### config.mk
export PLATFORM = ihp-sg13g2
export DESIGN_NAME = hazard_stall_ctrl_flat
export DESIGN_NICKNAME = d
export VERILOG_FILES = /design/src/rtl/pipe_pkg.sv /design/src/rtl/hazard_stall_ctrl_if.sv /design/src/rtl/md_busy_cnt.sv /design/src/rtl/hazard_stall_ctrl.sv /design/src/flat_wrapper.sv
export SDC_FILE = /design/constraint.sdc
export NUM_CORES = 1
export LEC_CHECK = 0
export ABC_AREA = 1
export BUFFER_PORTS_ARGS = -buffer_cell sg13g2_buf_2
export CORE_AREA = 18 18 81 84
export DETAILED_ROUTE_END_ITERATION = 16
export DIE_AREA = 0 0 99 102
export PLACE_DENSITY = 0.69
export SYNTH_ARGS = -nofsm -noshare
export SYNTH_HDL_FRONTEND = slang
export SYNTH_SLANG_ARGS = --single-unit
### constraint.sdc
create_clock -name clk -period 0.8 [get_ports clk]
set_input_delay 0.12 -clock clk [delete_from_list [all_inputs] [get_ports clk]]
set_output_delay 0.12 -clock clk [all_outputs]
set_load 0.005 [all_outputs]
### src/rtl/pipe_pkg.sv
// Shared pipeline definitions: tnew/tuse encoding, mult/div latency defaults
// and the one-cycle tnew decay used by the M-stage shadow.
package pipe_pkg;

  // Cycles until a value is needed (tuse) or produced (tnew).
  typedef logic [1:0] tnew_t;

  localparam tnew_t TNEW_ALU  = 2'd1;
  localparam tnew_t TNEW_LOAD = 2'd2;
  localparam tnew_t TUSE_NONE = 2'd3;

  localparam int MULT_CYCLES_DEF = 5;
  localparam int DIV_CYCLES_DEF  = 10;
  localparam int CNT_W_DEF       = 4;

  // A producer moving one stage forward is one cycle closer to its result.
  function automatic tnew_t tnew_decay(tnew_t t);
    return (t == 2'd0) ? 2'd0 : t - 2'd1;
  endfunction

endpackage

### src/rtl/hazard_stall_ctrl_if.sv
// D/E-stage hazard inputs and stall outputs of the stall controller.
// master: pipeline side driving stage info; slave: the controller.
interface hazard_stall_ctrl_if;
  import pipe_pkg::*;

  logic [4:0] rs_D;
  logic [4:0] rt_D;
  tnew_t      tuse_rs_D;
  tnew_t      tuse_rt_D;
  logic       md_use_D;
  logic [4:0] WA_E;
  logic       RegWrite_E;
  tnew_t      tnew_E;
  logic       md_start_E;
  logic       md_is_div_E;
  logic       pc_en;
  logic       d_en;
  logic       flush_E;
  logic       md_busy;
  logic       md_err;

  modport master (
    output rs_D, rt_D, tuse_rs_D, tuse_rt_D, md_use_D,
    output WA_E, RegWrite_E, tnew_E, md_start_E, md_is_div_E,
    input  pc_en, d_en, flush_E, md_busy, md_err
  );

  modport slave (
    input  rs_D, rt_D, tuse_rs_D, tuse_rt_D, md_use_D,
    input  WA_E, RegWrite_E, tnew_E, md_start_E, md_is_div_E,
    output pc_en, d_en, flush_E, md_busy, md_err
  );

endinterface

### src/rtl/md_busy_cnt.sv
// Mult/div busy countdown. Loads on an issue while idle, counts down to zero,
// and flags (sticky) any issue that arrives while still busy.
module md_busy_cnt
  import pipe_pkg::*;
#(
  parameter int MULT_CYCLES = MULT_CYCLES_DEF,
  parameter int DIV_CYCLES  = DIV_CYCLES_DEF,
  parameter int CNT_W       = CNT_W_DEF
) (
  input  logic clk,
  input  logic reset,
  input  logic md_start,
  input  logic md_is_div,
  output logic md_busy,
  output logic md_err
);

  logic [CNT_W-1:0] busy_cnt_q, busy_cnt_d;
  logic             md_err_q, md_err_d;

  // Reload on an idle issue; otherwise drain toward zero and never wrap.
  always_comb begin
    busy_cnt_d = busy_cnt_q;
    md_err_d   = md_err_q;
    if (md_start && busy_cnt_q == '0) begin
      busy_cnt_d = md_is_div ? CNT_W'(DIV_CYCLES) : CNT_W'(MULT_CYCLES);
    end else begin
      if (md_start) md_err_d = 1'b1;
      if (busy_cnt_q != '0) busy_cnt_d = busy_cnt_q - 1'b1;
    end
  end

  // Counter and error flag registers.
  always_ff @(posedge clk) begin
    if (reset) begin
      busy_cnt_q <= '0;
      md_err_q   <= 1'b0;
    end else begin
      busy_cnt_q <= busy_cnt_d;
      md_err_q   <= md_err_d;
    end
  end

  assign md_busy = (busy_cnt_q != '0);
  assign md_err  = md_err_q;

endmodule

### src/rtl/hazard_stall_ctrl.sv
// Central stall/flush controller for the 5-stage pipeline.
// Tnew/Tuse data hazard check against E and a private M-stage shadow,
// plus mult/div busy interlock.
// Optional: HAZARD_STALL_STATS_EN adds stall_cnt / md_stall_cnt counters.
module hazard_stall_ctrl
  import pipe_pkg::*;
#(
  parameter int MULT_CYCLES = MULT_CYCLES_DEF,
  parameter int DIV_CYCLES  = DIV_CYCLES_DEF,
  parameter int CNT_W       = CNT_W_DEF
) (
  input  logic                  clk,
  input  logic                  reset,
  hazard_stall_ctrl_if.slave    bus
`ifdef HAZARD_STALL_STATS_EN
  ,
  output logic [31:0]           stall_cnt,
  output logic [31:0]           md_stall_cnt
`endif
);

  // Shadow of the M-stage writer; M never stalls so it just follows E.
  logic [4:0] wa_m_s_q, wa_m_s_d;
  logic       regwrite_m_s_q, regwrite_m_s_d;
  tnew_t      tnew_m_s_q, tnew_m_s_d;

  logic md_busy;
  logic rs_stall, rt_stall, md_stall, stall;

  // Next shadow state: E moves into M with one cycle of tnew elapsed.
  always_comb begin
    wa_m_s_d       = bus.WA_E;
    regwrite_m_s_d = bus.RegWrite_E;
    tnew_m_s_d     = tnew_decay(bus.tnew_E);
  end

  // Shadow M registers.
  always_ff @(posedge clk) begin
    if (reset) begin
      wa_m_s_q       <= '0;
      regwrite_m_s_q <= 1'b0;
      tnew_m_s_q     <= '0;
    end else begin
      wa_m_s_q       <= wa_m_s_d;
      regwrite_m_s_q <= regwrite_m_s_d;
      tnew_m_s_q     <= tnew_m_s_d;
    end
  end

  // Stall when a pending producer's result arrives later than the consumer
  // needs it; $0 is hardwired and never a dependency.
  always_comb begin
    rs_stall = 1'b0;
    rt_stall = 1'b0;
    if (bus.rs_D != 5'd0) begin
      if (bus.RegWrite_E && bus.WA_E == bus.rs_D && bus.tnew_E > bus.tuse_rs_D)
        rs_stall = 1'b1;
      if (regwrite_m_s_q && wa_m_s_q == bus.rs_D && tnew_m_s_q > bus.tuse_rs_D)
        rs_stall = 1'b1;
    end
    if (bus.rt_D != 5'd0) begin
      if (bus.RegWrite_E && bus.WA_E == bus.rt_D && bus.tnew_E > bus.tuse_rt_D)
        rt_stall = 1'b1;
      if (regwrite_m_s_q && wa_m_s_q == bus.rt_D && tnew_m_s_q > bus.tuse_rt_D)
        rt_stall = 1'b1;
    end
    // An issue in E this cycle makes the unit busy before D could use it.
    md_stall = bus.md_use_D && (md_busy || bus.md_start_E);
    stall    = rs_stall | rt_stall | md_stall;
  end

  assign bus.pc_en   = ~stall;
  assign bus.d_en    = ~stall;
  assign bus.flush_E = stall;
  assign bus.md_busy = md_busy;

  md_busy_cnt #(
    .MULT_CYCLES (MULT_CYCLES),
    .DIV_CYCLES  (DIV_CYCLES),
    .CNT_W       (CNT_W)
  ) u_md_busy_cnt (
    .clk       (clk),
    .reset     (reset),
    .md_start  (bus.md_start_E),
    .md_is_div (bus.md_is_div_E),
    .md_busy   (md_busy),
    .md_err    (bus.md_err)
  );

`ifdef HAZARD_STALL_STATS_EN
  logic [31:0] stall_cnt_q, stall_cnt_d;
  logic [31:0] md_stall_cnt_q, md_stall_cnt_d;

  // Free-running event counters; wrap naturally at 32 bits.
  always_comb begin
    stall_cnt_d    = stall_cnt_q + {31'd0, stall};
    md_stall_cnt_d = md_stall_cnt_q + {31'd0, md_stall};
  end

  // Counter registers.
  always_ff @(posedge clk) begin
    if (reset) begin
      stall_cnt_q    <= '0;
      md_stall_cnt_q <= '0;
    end else begin
      stall_cnt_q    <= stall_cnt_d;
      md_stall_cnt_q <= md_stall_cnt_d;
    end
  end

  assign stall_cnt    = stall_cnt_q;
  assign md_stall_cnt = md_stall_cnt_q;
`endif

endmodule

### src/flat_wrapper.sv
// flat-port wrapper written by rule: the top's interface ports become plain ports
module hazard_stall_ctrl_flat import pipe_pkg::*;
#(
  parameter int MULT_CYCLES = MULT_CYCLES_DEF,
  parameter int DIV_CYCLES  = DIV_CYCLES_DEF,
  parameter int CNT_W       = CNT_W_DEF
)
  (clk, reset, bus_rs_D, bus_rt_D, bus_tuse_rs_D, bus_tuse_rt_D, bus_md_use_D, bus_WA_E, bus_RegWrite_E, bus_tnew_E, bus_md_start_E, bus_md_is_div_E, bus_pc_en, bus_d_en, bus_flush_E, bus_md_busy, bus_md_err);
  hazard_stall_ctrl_if bus_i ();
  input  logic clk;
  input  logic reset;
  input wire logic [$bits(bus_i.rs_D)-1:0] bus_rs_D;
  input wire logic [$bits(bus_i.rt_D)-1:0] bus_rt_D;
  input wire logic [$bits(bus_i.tuse_rs_D)-1:0] bus_tuse_rs_D;
  input wire logic [$bits(bus_i.tuse_rt_D)-1:0] bus_tuse_rt_D;
  input wire logic [$bits(bus_i.md_use_D)-1:0] bus_md_use_D;
  input wire logic [$bits(bus_i.WA_E)-1:0] bus_WA_E;
  input wire logic [$bits(bus_i.RegWrite_E)-1:0] bus_RegWrite_E;
  input wire logic [$bits(bus_i.tnew_E)-1:0] bus_tnew_E;
  input wire logic [$bits(bus_i.md_start_E)-1:0] bus_md_start_E;
  input wire logic [$bits(bus_i.md_is_div_E)-1:0] bus_md_is_div_E;
  output wire logic [$bits(bus_i.pc_en)-1:0] bus_pc_en;
  output wire logic [$bits(bus_i.d_en)-1:0] bus_d_en;
  output wire logic [$bits(bus_i.flush_E)-1:0] bus_flush_E;
  output wire logic [$bits(bus_i.md_busy)-1:0] bus_md_busy;
  output wire logic [$bits(bus_i.md_err)-1:0] bus_md_err;
  assign bus_i.rs_D = bus_rs_D;
  assign bus_i.rt_D = bus_rt_D;
  assign bus_i.tuse_rs_D = bus_tuse_rs_D;
  assign bus_i.tuse_rt_D = bus_tuse_rt_D;
  assign bus_i.md_use_D = bus_md_use_D;
  assign bus_i.WA_E = bus_WA_E;
  assign bus_i.RegWrite_E = bus_RegWrite_E;
  assign bus_i.tnew_E = bus_tnew_E;
  assign bus_i.md_start_E = bus_md_start_E;
  assign bus_i.md_is_div_E = bus_md_is_div_E;
  assign bus_pc_en = bus_i.pc_en;
  assign bus_d_en = bus_i.d_en;
  assign bus_flush_E = bus_i.flush_E;
  assign bus_md_busy = bus_i.md_busy;
  assign bus_md_err = bus_i.md_err;
  hazard_stall_ctrl #(.MULT_CYCLES(MULT_CYCLES), .DIV_CYCLES(DIV_CYCLES), .CNT_W(CNT_W)) u_core (.clk(clk), .reset(reset), .bus(bus_i));
endmodule
==> results.toml, run 1 <==
[power_and_ir_drop]
swShare = 0.2672
seq_power_share = 0.531
power_density_nw_per_um2 = 884.6
p_sw_mw = 0.5361
clockPowerShare = 0.101
ir_drop_mv = 16.44
power.leakage_nw = 113.5
power_mw = 2.006
internal_power_mw = 1.470
pwr-share-comb = 0.368

[final_layout]
area_delta_synth_final_pct = 39.51
diodes = 0
final_area_um2 = 2268
finalNetCount = 219
layout-drive-gt1-share = 0.3089
nFillCells = 261

[sta]
slew_headroom = 0.9395
min_period_ps = 1124
tightest_slew_ps = 151.6
hold_viol = 0
worst_slack_ps = -324.3
drv_fanout = 0
slew_violations = 0
setup_tns_ps = -1495
clock.fmax_mhz = 889.4
clock_skew_ps = 0.06588
period_share = 1.405
finalSetupViolations = 8
rsz0062_at_grt = "yes"

[hold_path]
holdPathEnd = "u_core.u_md_busy_cnt.md_err"
min-delay-start = "reset"
hold_path_depth = 2
min_path_type = "in2reg"

[place]
place_area_um2 = 2132
io_buffers = 31
dpl.hpwl_um = 2841
gp_congestion = 0.5528
dp_slack_ps = -135.6

[detailed_routing]
dr.pass1.iters = 4
wl_per_cell_um = 18.29
wl_um = 3493
via_count = 940
vias_per_cell = 4.921
wl_metal2_um = 1899
drtIter0Drc = 68
route.detailed.drc = 0
dr_wl_metal3_um = 1511
wl_metal4_um = 76
highest_layer = "Metal5"
ant_nets = 0

[setup_path]
end_kind = "output port"
cp-start-kind = "flop"
cp.arrival_ps = 1000
worst-path-buf-inv = 2
cp.required_ps = 680
critical_path.max_fanout = 2
r2r_start = "u_core.u_md_busy_cnt.busy_cnt_q[0]"
slowest_delay_ps = 200
cp_top_family = "simple AND/OR/NAND/NOR gates"
worstSetupPathType = "reg2out"
crit_chain = "nor2_2 > nand2b_2 > nor2_2 > inv_2 > o21ai_1 > nand2_2 > nor2b_2 > buf_2"
slowest_stage = "dfrbpq_2"
crit_top_cell = "nor2_2"
r2r_cells = 8
rr_endpoint = "u_core.u_md_busy_cnt.busy_cnt_q[2]"
r2r_slack_ps = -110

[die]
core_area_um2 = 4010
taps = 0
dieArea_um2 = 10100
fp.dieH_um = 102
num_rows = 17
start_util = 0.4054
die_w_um = 99
pin_count = 32

[clocking]
cts_buffer_depth = 2
cts_tree = "built"
cts_made_buffers = 3
h-tree-depth = 1
insertion_delay_ps = 170
postCtsHoldBufs = 0
path_clk_slew_ps = 70
cts-root-buf = "buf_2"
numClockSinks = 13

[synth]
syn_area_per_cell_um2 = 13.33
synth_cell_type_count = 19
synth_cells = 122
syn-cell-area_um2 = 1626
seq_area_frac_synth = 0.3918
ys.warnings.count = 1
synth-seq-cells = 13

[global_routing]
grt_overflow_total = 0
grt_pass1_vias = 1001
globalRouteTotalUtil = 0.05027
grt_pass1_wl_um = 5644
grt_max_degree = 8
antenna_found_initial = 0

[job]
max-cap-violations = 0

[outcome]
status = "complete, but fails checks"
violations = "negative setup slack"
[per-stage QoR]
| stage | std cells | utilization | hold WS (ps) |
|---|---|---|---|
| after floorplan | 134 | - | 178.7 |
| after global placement | 184 | 0.5317 | 274.4 |
| after detailed placement | 184 | 0.5317 | 275.7 |
| after CTS | 191 | 0.5615 | 96.64 |
| after global routing | 191 | 0.5656 | 101.2 |
| final | 191 | 0.5656 | 105.4 |
[worst max path at each step]
stage | startpoint | endpoint | slack [ps] | cells past startpoint
finish | u_core.u_md_busy_cnt.busy_cnt_q[0] | bus_d_en | -320 | 8
global route | u_core.u_md_busy_cnt.busy_cnt_q[0] | bus_d_en | -450 | 8
CTS | u_core.u_md_busy_cnt.busy_cnt_q[1] | bus_d_en | -270 | 8
detailed placement | bus_tuse_rs_D[1] | bus_d_en | -140 | 11
global placement | bus_tuse_rs_D[1] | bus_pc_en | -110 | 11
floorplan | u_core.u_md_busy_cnt.busy_cnt_q[0] | bus_pc_en | -90 | 8
[layout make-up]
class	instances	area, µm²	area share
flip-flops and latches	13	651.4	0.2872
tie cells	13	94.35	0.04160
clock buffers	3	27.22	0.01200
clock inverters	1	5.443	0.002400
multi-input cells	94	963.5	0.4248
inverters	12	68.95	0.03040
repair buffers	55	457.2	0.2016
[cells in the final DEF (no fill, tap or decap), drive strengths merged]
cell	Yosys	routed
a21oi	7	7
nand2b	3	3
nor2b	6	6
xnor2	17	17
xor2	3	3
inv	12	13
nor4	4	4
nand3	2	2
tiehi	1	13
o21ai	2	2
nor2	15	15
a22oi	1	1
dfrbpq	13	13
nand2	31	31
nor3	3	3
buf	2	58
[kinds of logic after synthesis]
family          count (synthesis)  share of synthesized area
flops                          13                     0.3918
compound gates                 10                    0.05690
simple gates                   64                     0.3181
xor+xnor                       20                     0.1786
buf+inv                        14                    0.05022
other cells                     1                   0.004464
[layer usage]
layer   vias up  GRT usage
Metal5        -          0
Metal4        2          0
Metal2      402     0.1260
Metal3       21    0.07952
Metal1      515          -
[synth_stat cells]
cell      number  area, µm²
nor2_2         2      21.77
xnor2_1       17      246.8
nor2_1        13      94.35
o21ai_1        2      18.14
nand2b_2       1      14.52
xor2_1         3      43.55
a21oi_1        7      63.50
nor4_1         4      43.55
nand2b_1       2      18.14
nor3_1         3      27.22
nor2b_1        6      54.43
a22oi_1        1      10.85
nand2_1       31      225.0
inv_1         11      59.88
dfrbpq_1      13      636.9
nand3_1        2      18.14
inv_2          1      7.258
buf_1          2      14.52
tiehi          1      7.258
[power by group through the flow]
stage / clock, mW / sequential (mW) / combinational (mW)
floorplan: 0 / 1.06 / 0.310
global placement: 0 / 1.07 / 0.583
finish: 0.202 / 1.07 / 0.738
CTS: 0.211 / 1.06 / 0.686
global route: 0.232 / 1.07 / 0.815
detailed placement: 0 / 1.07 / 0.593
[state kept, by name, indices dropped and copies added, names as in the netlist]
| signal | cells |
|---|---|
| u_core.u_md_busy_cnt.md_err | 1 |
| u_core.regwrite_m_s_q | 1 |
| u_core.wa_m_s_q | 5 |
| u_core.u_md_busy_cnt.busy_cnt_q | 4 |
| u_core.tnew_m_s_q | 2 |
[timing repair]
| item | 4_1_cts | 5_1_grt |
|---|---|---|
| pin swaps | 9 | 5 |
| setup endpoints to repair | 7 | 9 |
| resized for setup | 19 | 3 |
| setup buffers | 8 | 4 |
Power figures use the tool's default switching activity.
==> run 2, diff against run 1 <==
Settings changed: PLACE_DENSITY 0.69 to 0.68.
==> run 2 against run 1 <==
Net effect: critical path type unchanged; global-route usage grew 0.43 points; sequential power about the same; core utilization up 1.8 points; sequential share of layout area is 0.89 points lower; power rose by 6.3%; clock skew is 0.83 ps higher; routed wire length grew 4.6%; critical path depth increased by 1; setup slack got worse by 6.0 ps; first-iteration DRC count rose by 10%; the run still ends with negative setup slack unresolved; largest power group unchanged; highest routed layer is now Metal4.
==> results.toml, run 2 (synthesis results as in run 1) <==
[power_and_ir_drop]
power_mw = 2.132
power.leakage_nw = 113.9
power_density_nw_per_um2 = 910.8
ir_drop_mv = 27.21

[setup_path]
r2r_cells = 11
cp.arrival_ps = 1010
critical_path.max_fanout = 2
crit_cells = 9
cp_top_family = "simple AND/OR/NAND/NOR gates"
cp.required_ps = 680
end_kind = "output port"
crit_start = "u_core.wa_m_s_q[1]"
worstSetupPathType = "reg2out"
crit_chain = "buf_1 > xnor2_1 > nand2_1 > nor2_1 > nand2_1 > nand2_1 > nand2_2 > nor2b_2 > buf_2"
crit_top_cell = "nand2_1"
cp-start-kind = "flop"
slowest_delay_ps = 210
worst-path-buf-inv = 2
slowest_stage = "dfrbpq_2"
r2r_start = "u_core.u_md_busy_cnt.busy_cnt_q[1]"

[global_routing]
globalRouteTotalUtil = 0.05455
grt_pass1_vias = 1045
grt_pass1_wl_um = 6076
antenna_found_initial = 0
grt_overflow_total = 0
grt_max_degree = 9

[detailed_routing]
ant_nets = 0
via_count = 958
drtIter0Drc = 75
wl_per_cell_um = 18.46
vias_per_cell = 4.838
route.detailed.drc = 0
wl_um = 3655
wl_metal4_um = 160
wl_metal2_um = 1992
dr.pass1.iters = 4
dr_wl_metal3_um = 1503

[job]
max-cap-violations = 0

[final_layout]
layout_commonest_cell = "buf_2"
largest_register_ffs = 5
diodes = 0
layout_common_cells = "35 x buf_2, 29 x buf_1, 28 x nand2_1"
finalNetCount = 226
layout-drive-gt1-share = 0.3131
area_delta_synth_final_pct = 43.97
top_register = "u_core.wa_m_s_q"
nFillCells = 242
largestRegisters = "u_core.wa_m_s_q x5, u_core.u_md_busy_cnt.busy_cnt_q x4, u_core.tnew_m_s_q x2"

[sta]
tightest_slew_ps = 166.4
worst_slack_ps = -330.3
drv_fanout = 0
rsz0062_at_grt = "yes"
period_share = 1.413
slew_violations = 0
slew_headroom = 0.9336
clock_skew_ps = 0.8930
min_period_ps = 1130
setup_tns_ps = -1660
clock.fmax_mhz = 884.7
hold_viol = 0
hold_ws_ps = 126.1
finalSetupViolations = 8

[clocking]
cts_buffer_depth = 2
numClockSinks = 13
cts_tree = "built"
h-tree-depth = 1
cts_made_buffers = 3
cts-root-buf = "buf_2"
postCtsHoldBufs = 0
insertion_delay_ps = 170
path_clk_slew_ps = 70

[place]
dp_slack_ps = -123.1
io_buffers = 31
gp_congestion = 0.5577
dpl.hpwl_um = 2966

[hold_path]
hold_path_depth = 2
min-delay-start = "reset"
min_path_type = "in2reg"

[die]
num_rows = 17
pin_count = 32
start_util = 0.4054
taps = 0
fp.dieH_um = 102
core_area_um2 = 4010
dieArea_um2 = 10100
die_w_um = 99

[outcome]
status = "complete, but fails checks"
violations = "negative setup slack"
[run 2: cell count changes in the layout (fill, tap and decap cells not counted), sizes merged]
cell	before	now
buf	58	65
[run 2: area by class of cell]
cell class              instances  area, µm²  share of cell area
flip-flops and latches         13      651.4              0.2783
repair buffers                 62      524.4              0.2240
tie cells                      13      94.35             0.04031
inverters                      12      70.76             0.03023
multi-input cells              94      967.1              0.4132
clock buffers                   3      27.22             0.01163
clock inverters                 1      5.443            0.002326
[run 2: power breakdown]
| part | switching [mW] | internal, mW | total [mW] |
|---|---|---|---|
| combinational | 0.405 | 0.452 | 0.857 |
| sequential | 0.0411 | 1.03 | 1.07 |
| clock | 0.128 | 0.0791 | 0.207 |
[run 2: layer usage]
layer / track usage / up-vias / part of all wire
Metal3: 0.07878 / 34 / 0.41
Metal2: 0.1448 / 397 / 0.55
Metal1: - / 527 / -
Metal5: 0 / - / 0
Metal4: 0.001410 / 0 / 0.044
[run 2: metrics by stage]
stage / utilization / instances / cell area [µm²]
floorplan: - / 134 / 1713
global placement: 0.5299 / 183 / 2125
detailed placement: 0.5299 / 183 / 2125
CTS: 0.5719 / 198 / 2293
global route: 0.5837 / 198 / 2341
finish: 0.5837 / 198 / 2341
[run 2: final timing paths]
kind | end | slack [ps]
worst min-delay path | u_core.u_md_busy_cnt.busy_cnt_q[1] | 130
worst min register to register | u_core.u_md_busy_cnt.md_err | 310
worst max register to register | u_core.u_md_busy_cnt.busy_cnt_q[3] | -200
worst max-delay path | bus_d_en | -330
[run 2: what timing repair did]
action,4_1_cts,5_1_grt
pin swaps,12,4
setup buffers,15,4
setup endpoints to repair,8,9
resized for setup,16,9
==> run 3, diff against run 2 <==
==> constraint.sdc (replaced) <==
create_clock -name clk -period 0.8 [get_ports clk]
set_input_delay 0.04 -clock clk [delete_from_list [all_inputs] [get_ports clk]]
set_output_delay 0.04 -clock clk [all_outputs]
set_load 0.005 [all_outputs]
==> run 3 against run 2 <==
Net effect: the run still ends with negative setup slack unresolved; cell area down 3.6%; non-clock buffer count down 11; fmax up 8.9%.
==> results.toml, run 3 (synthesis results as in run 1) <==
[sta]
period_share = 1.298
clock_skew_ps = 3.690
drv_fanout = 0
slew_headroom = 0.9308
hold_viol = 0
tightest_slew_ps = 173.5
worst_slack_ps = -238.0
rsz0062_at_grt = "yes"
slew_violations = 0
clock.fmax_mhz = 963.4
finalSetupViolations = 8
min_period_ps = 1038
setup_tns_ps = -1065

[detailed_routing]
vias_per_cell = 4.604
via_count = 861
route.detailed.drc = 0
dr.pass1.iters = 4
drtIter0Drc = 50
wl_per_cell_um = 18.25
wl_metal2_um = 1926
wl_metal4_um = 53
dr_wl_metal3_um = 1432
wl_um = 3412
ant_nets = 0

[clocking]
h-tree-depth = 1
cts-root-buf = "buf_2"
cts_made_buffers = 3
numClockSinks = 13
path_clk_slew_ps = 80
insertion_delay_ps = 170
cts_tree = "built"
cts_buffer_depth = 2

[final_layout]
layout_commonest_cell = "buf_2"
largest_register_ffs = 5
largestRegisters = "u_core.wa_m_s_q x5, u_core.u_md_busy_cnt.busy_cnt_q x4, u_core.tnew_m_s_q x2"
area_delta_synth_final_pct = 38.73
finalNetCount = 215
layout_common_cells = "40 x buf_2, 24 x nand2_1, 17 x xnor2_1"
regArea_um2 = 649.6
top_register = "u_core.wa_m_s_q"
diodes = 0
multi_input_area_um2 = 963.5
nFillCells = 247
layout-drive-gt1-share = 0.3529

[power_and_ir_drop]
power.leakage_nw = 118.4
ir_drop_mv = 11.22
power_mw = 2.106
power_density_nw_per_um2 = 933.7

[job]
max-cap-violations = 0

[setup_path]
r2r_cells = 11
cp-start-kind = "flop"
crit_chain = "nor2_2 > nand2b_2 > nor2_2 > inv_2 > o21ai_1 > nand2_1 > nor2b_2 > buf_2"
worstSetupPathType = "reg2out"
crit_cells = 8
cp_top_family = "simple AND/OR/NAND/NOR gates"
critical_path.max_fanout = 2
worst-path-buf-inv = 2
cp.arrival_ps = 1000
cp.required_ps = 760
end_kind = "output port"
crit_top_cell = "nor2_2"
slowest_stage = "dfrbpq_1"
slowest_delay_ps = 200

[place]
io_buffers = 31
gp_congestion = 0.5569
dpl.hpwl_um = 2758

[hold_path]
min_path_type = "in2reg"
hold_path_depth = 3

[global_routing]
antenna_found_initial = 0
grt_pass1_wl_um = 5529
grt_max_degree = 8
grt_pass1_vias = 962
grt_overflow_total = 0
globalRouteTotalUtil = 0.04996

[die]
start_util = 0.4054
core_area_um2 = 4010
dieArea_um2 = 10100
fp.dieH_um = 102
taps = 0
pin_count = 32
num_rows = 17
die_w_um = 99

[outcome]
violations = "negative setup slack"
status = "complete, but fails checks"
==> run 3: cell types whose count changed in the layout (fill, tap and decap cells not counted), moves of 2 or more <==
cell and delta:
nand2_1 -4, buf_1 -16, a21oi_2 -2, nand2_2 +4, buf_2 +5, a21oi_1 +2
==> run 3: worst reg2reg max path: stages, from the launching register on <==
cell      delay, ps
dfrbpq_1        200
nor2_2           80
nand2b_2         60
buf_1            70
buf_1            60
buf_2            70
buf_2            70
buf_2            70
buf_1            60
buf_2            70
nand2_2          30
a21oi_2          50
==> run 3: layout make-up <==
type                            instances  area share
Multi-Input combinational cell         94      0.4272
Tie cell                               13     0.04183
Clock inverter                          1    0.002414
Clock buffer                            3     0.01207
Timing Repair Buffer                   51      0.1979
Sequential cell                        13      0.2880
Inverter                               12     0.03057
==> run 3: power breakdown <==
| group | switching, mW | internal, mW |
|---|---|---|
| clock network | 0.133 | 0.0792 |
| logic | 0.375 | 0.455 |
| registers | 0.0389 | 1.02 |
==> run 3: stage by stage <==
step                      setup WS [ps]  hold slack, ps  area [µm²]    util  std cells
after global placement           -12.85           194.9        2009  0.5009        167
after floorplan                  -7.678           98.67        1713       -        134
after global routing             -335.3           7.302        2255  0.5624        187
after CTS                        -242.2           3.121        2185  0.5448        189
final                            -238.0           28.32        2255  0.5624        187
after detailed placement         -43.03           198.8        2009  0.5009        167
==> run 3: final timing paths <==
kind | from | slack (ps) | end
setup / recovery | u_core.u_md_busy_cnt.busy_cnt_q[1] | -240 | bus_d_en
hold / removal | bus_tnew_E[0] | 30 | u_core.tnew_m_s_q[1]
setup reg to reg | u_core.u_md_busy_cnt.busy_cnt_q[1] | -200 | u_core.u_md_busy_cnt.busy_cnt_q[3]
hold reg to reg | u_core.u_md_busy_cnt.md_err | 290 | u_core.u_md_busy_cnt.md_err
==> run 3: timing repair <==
item	in CTS	in global routing
pin swaps	8	8
hold buffers	0	1
gates resized for setup	6	23
endpoints found under the setup margin	5	9
setup buffers	30	3
endpoints found under the hold margin	0	1
==> run 3: layer usage <==
layer,vias to the layer above,part of all wire,GRT usage
Metal1,505,-,-
Metal2,344,0.56,0.1274
Metal3,12,0.42,0.07544
Metal4,0,0.016,0.002351
Metal5,-,0,0
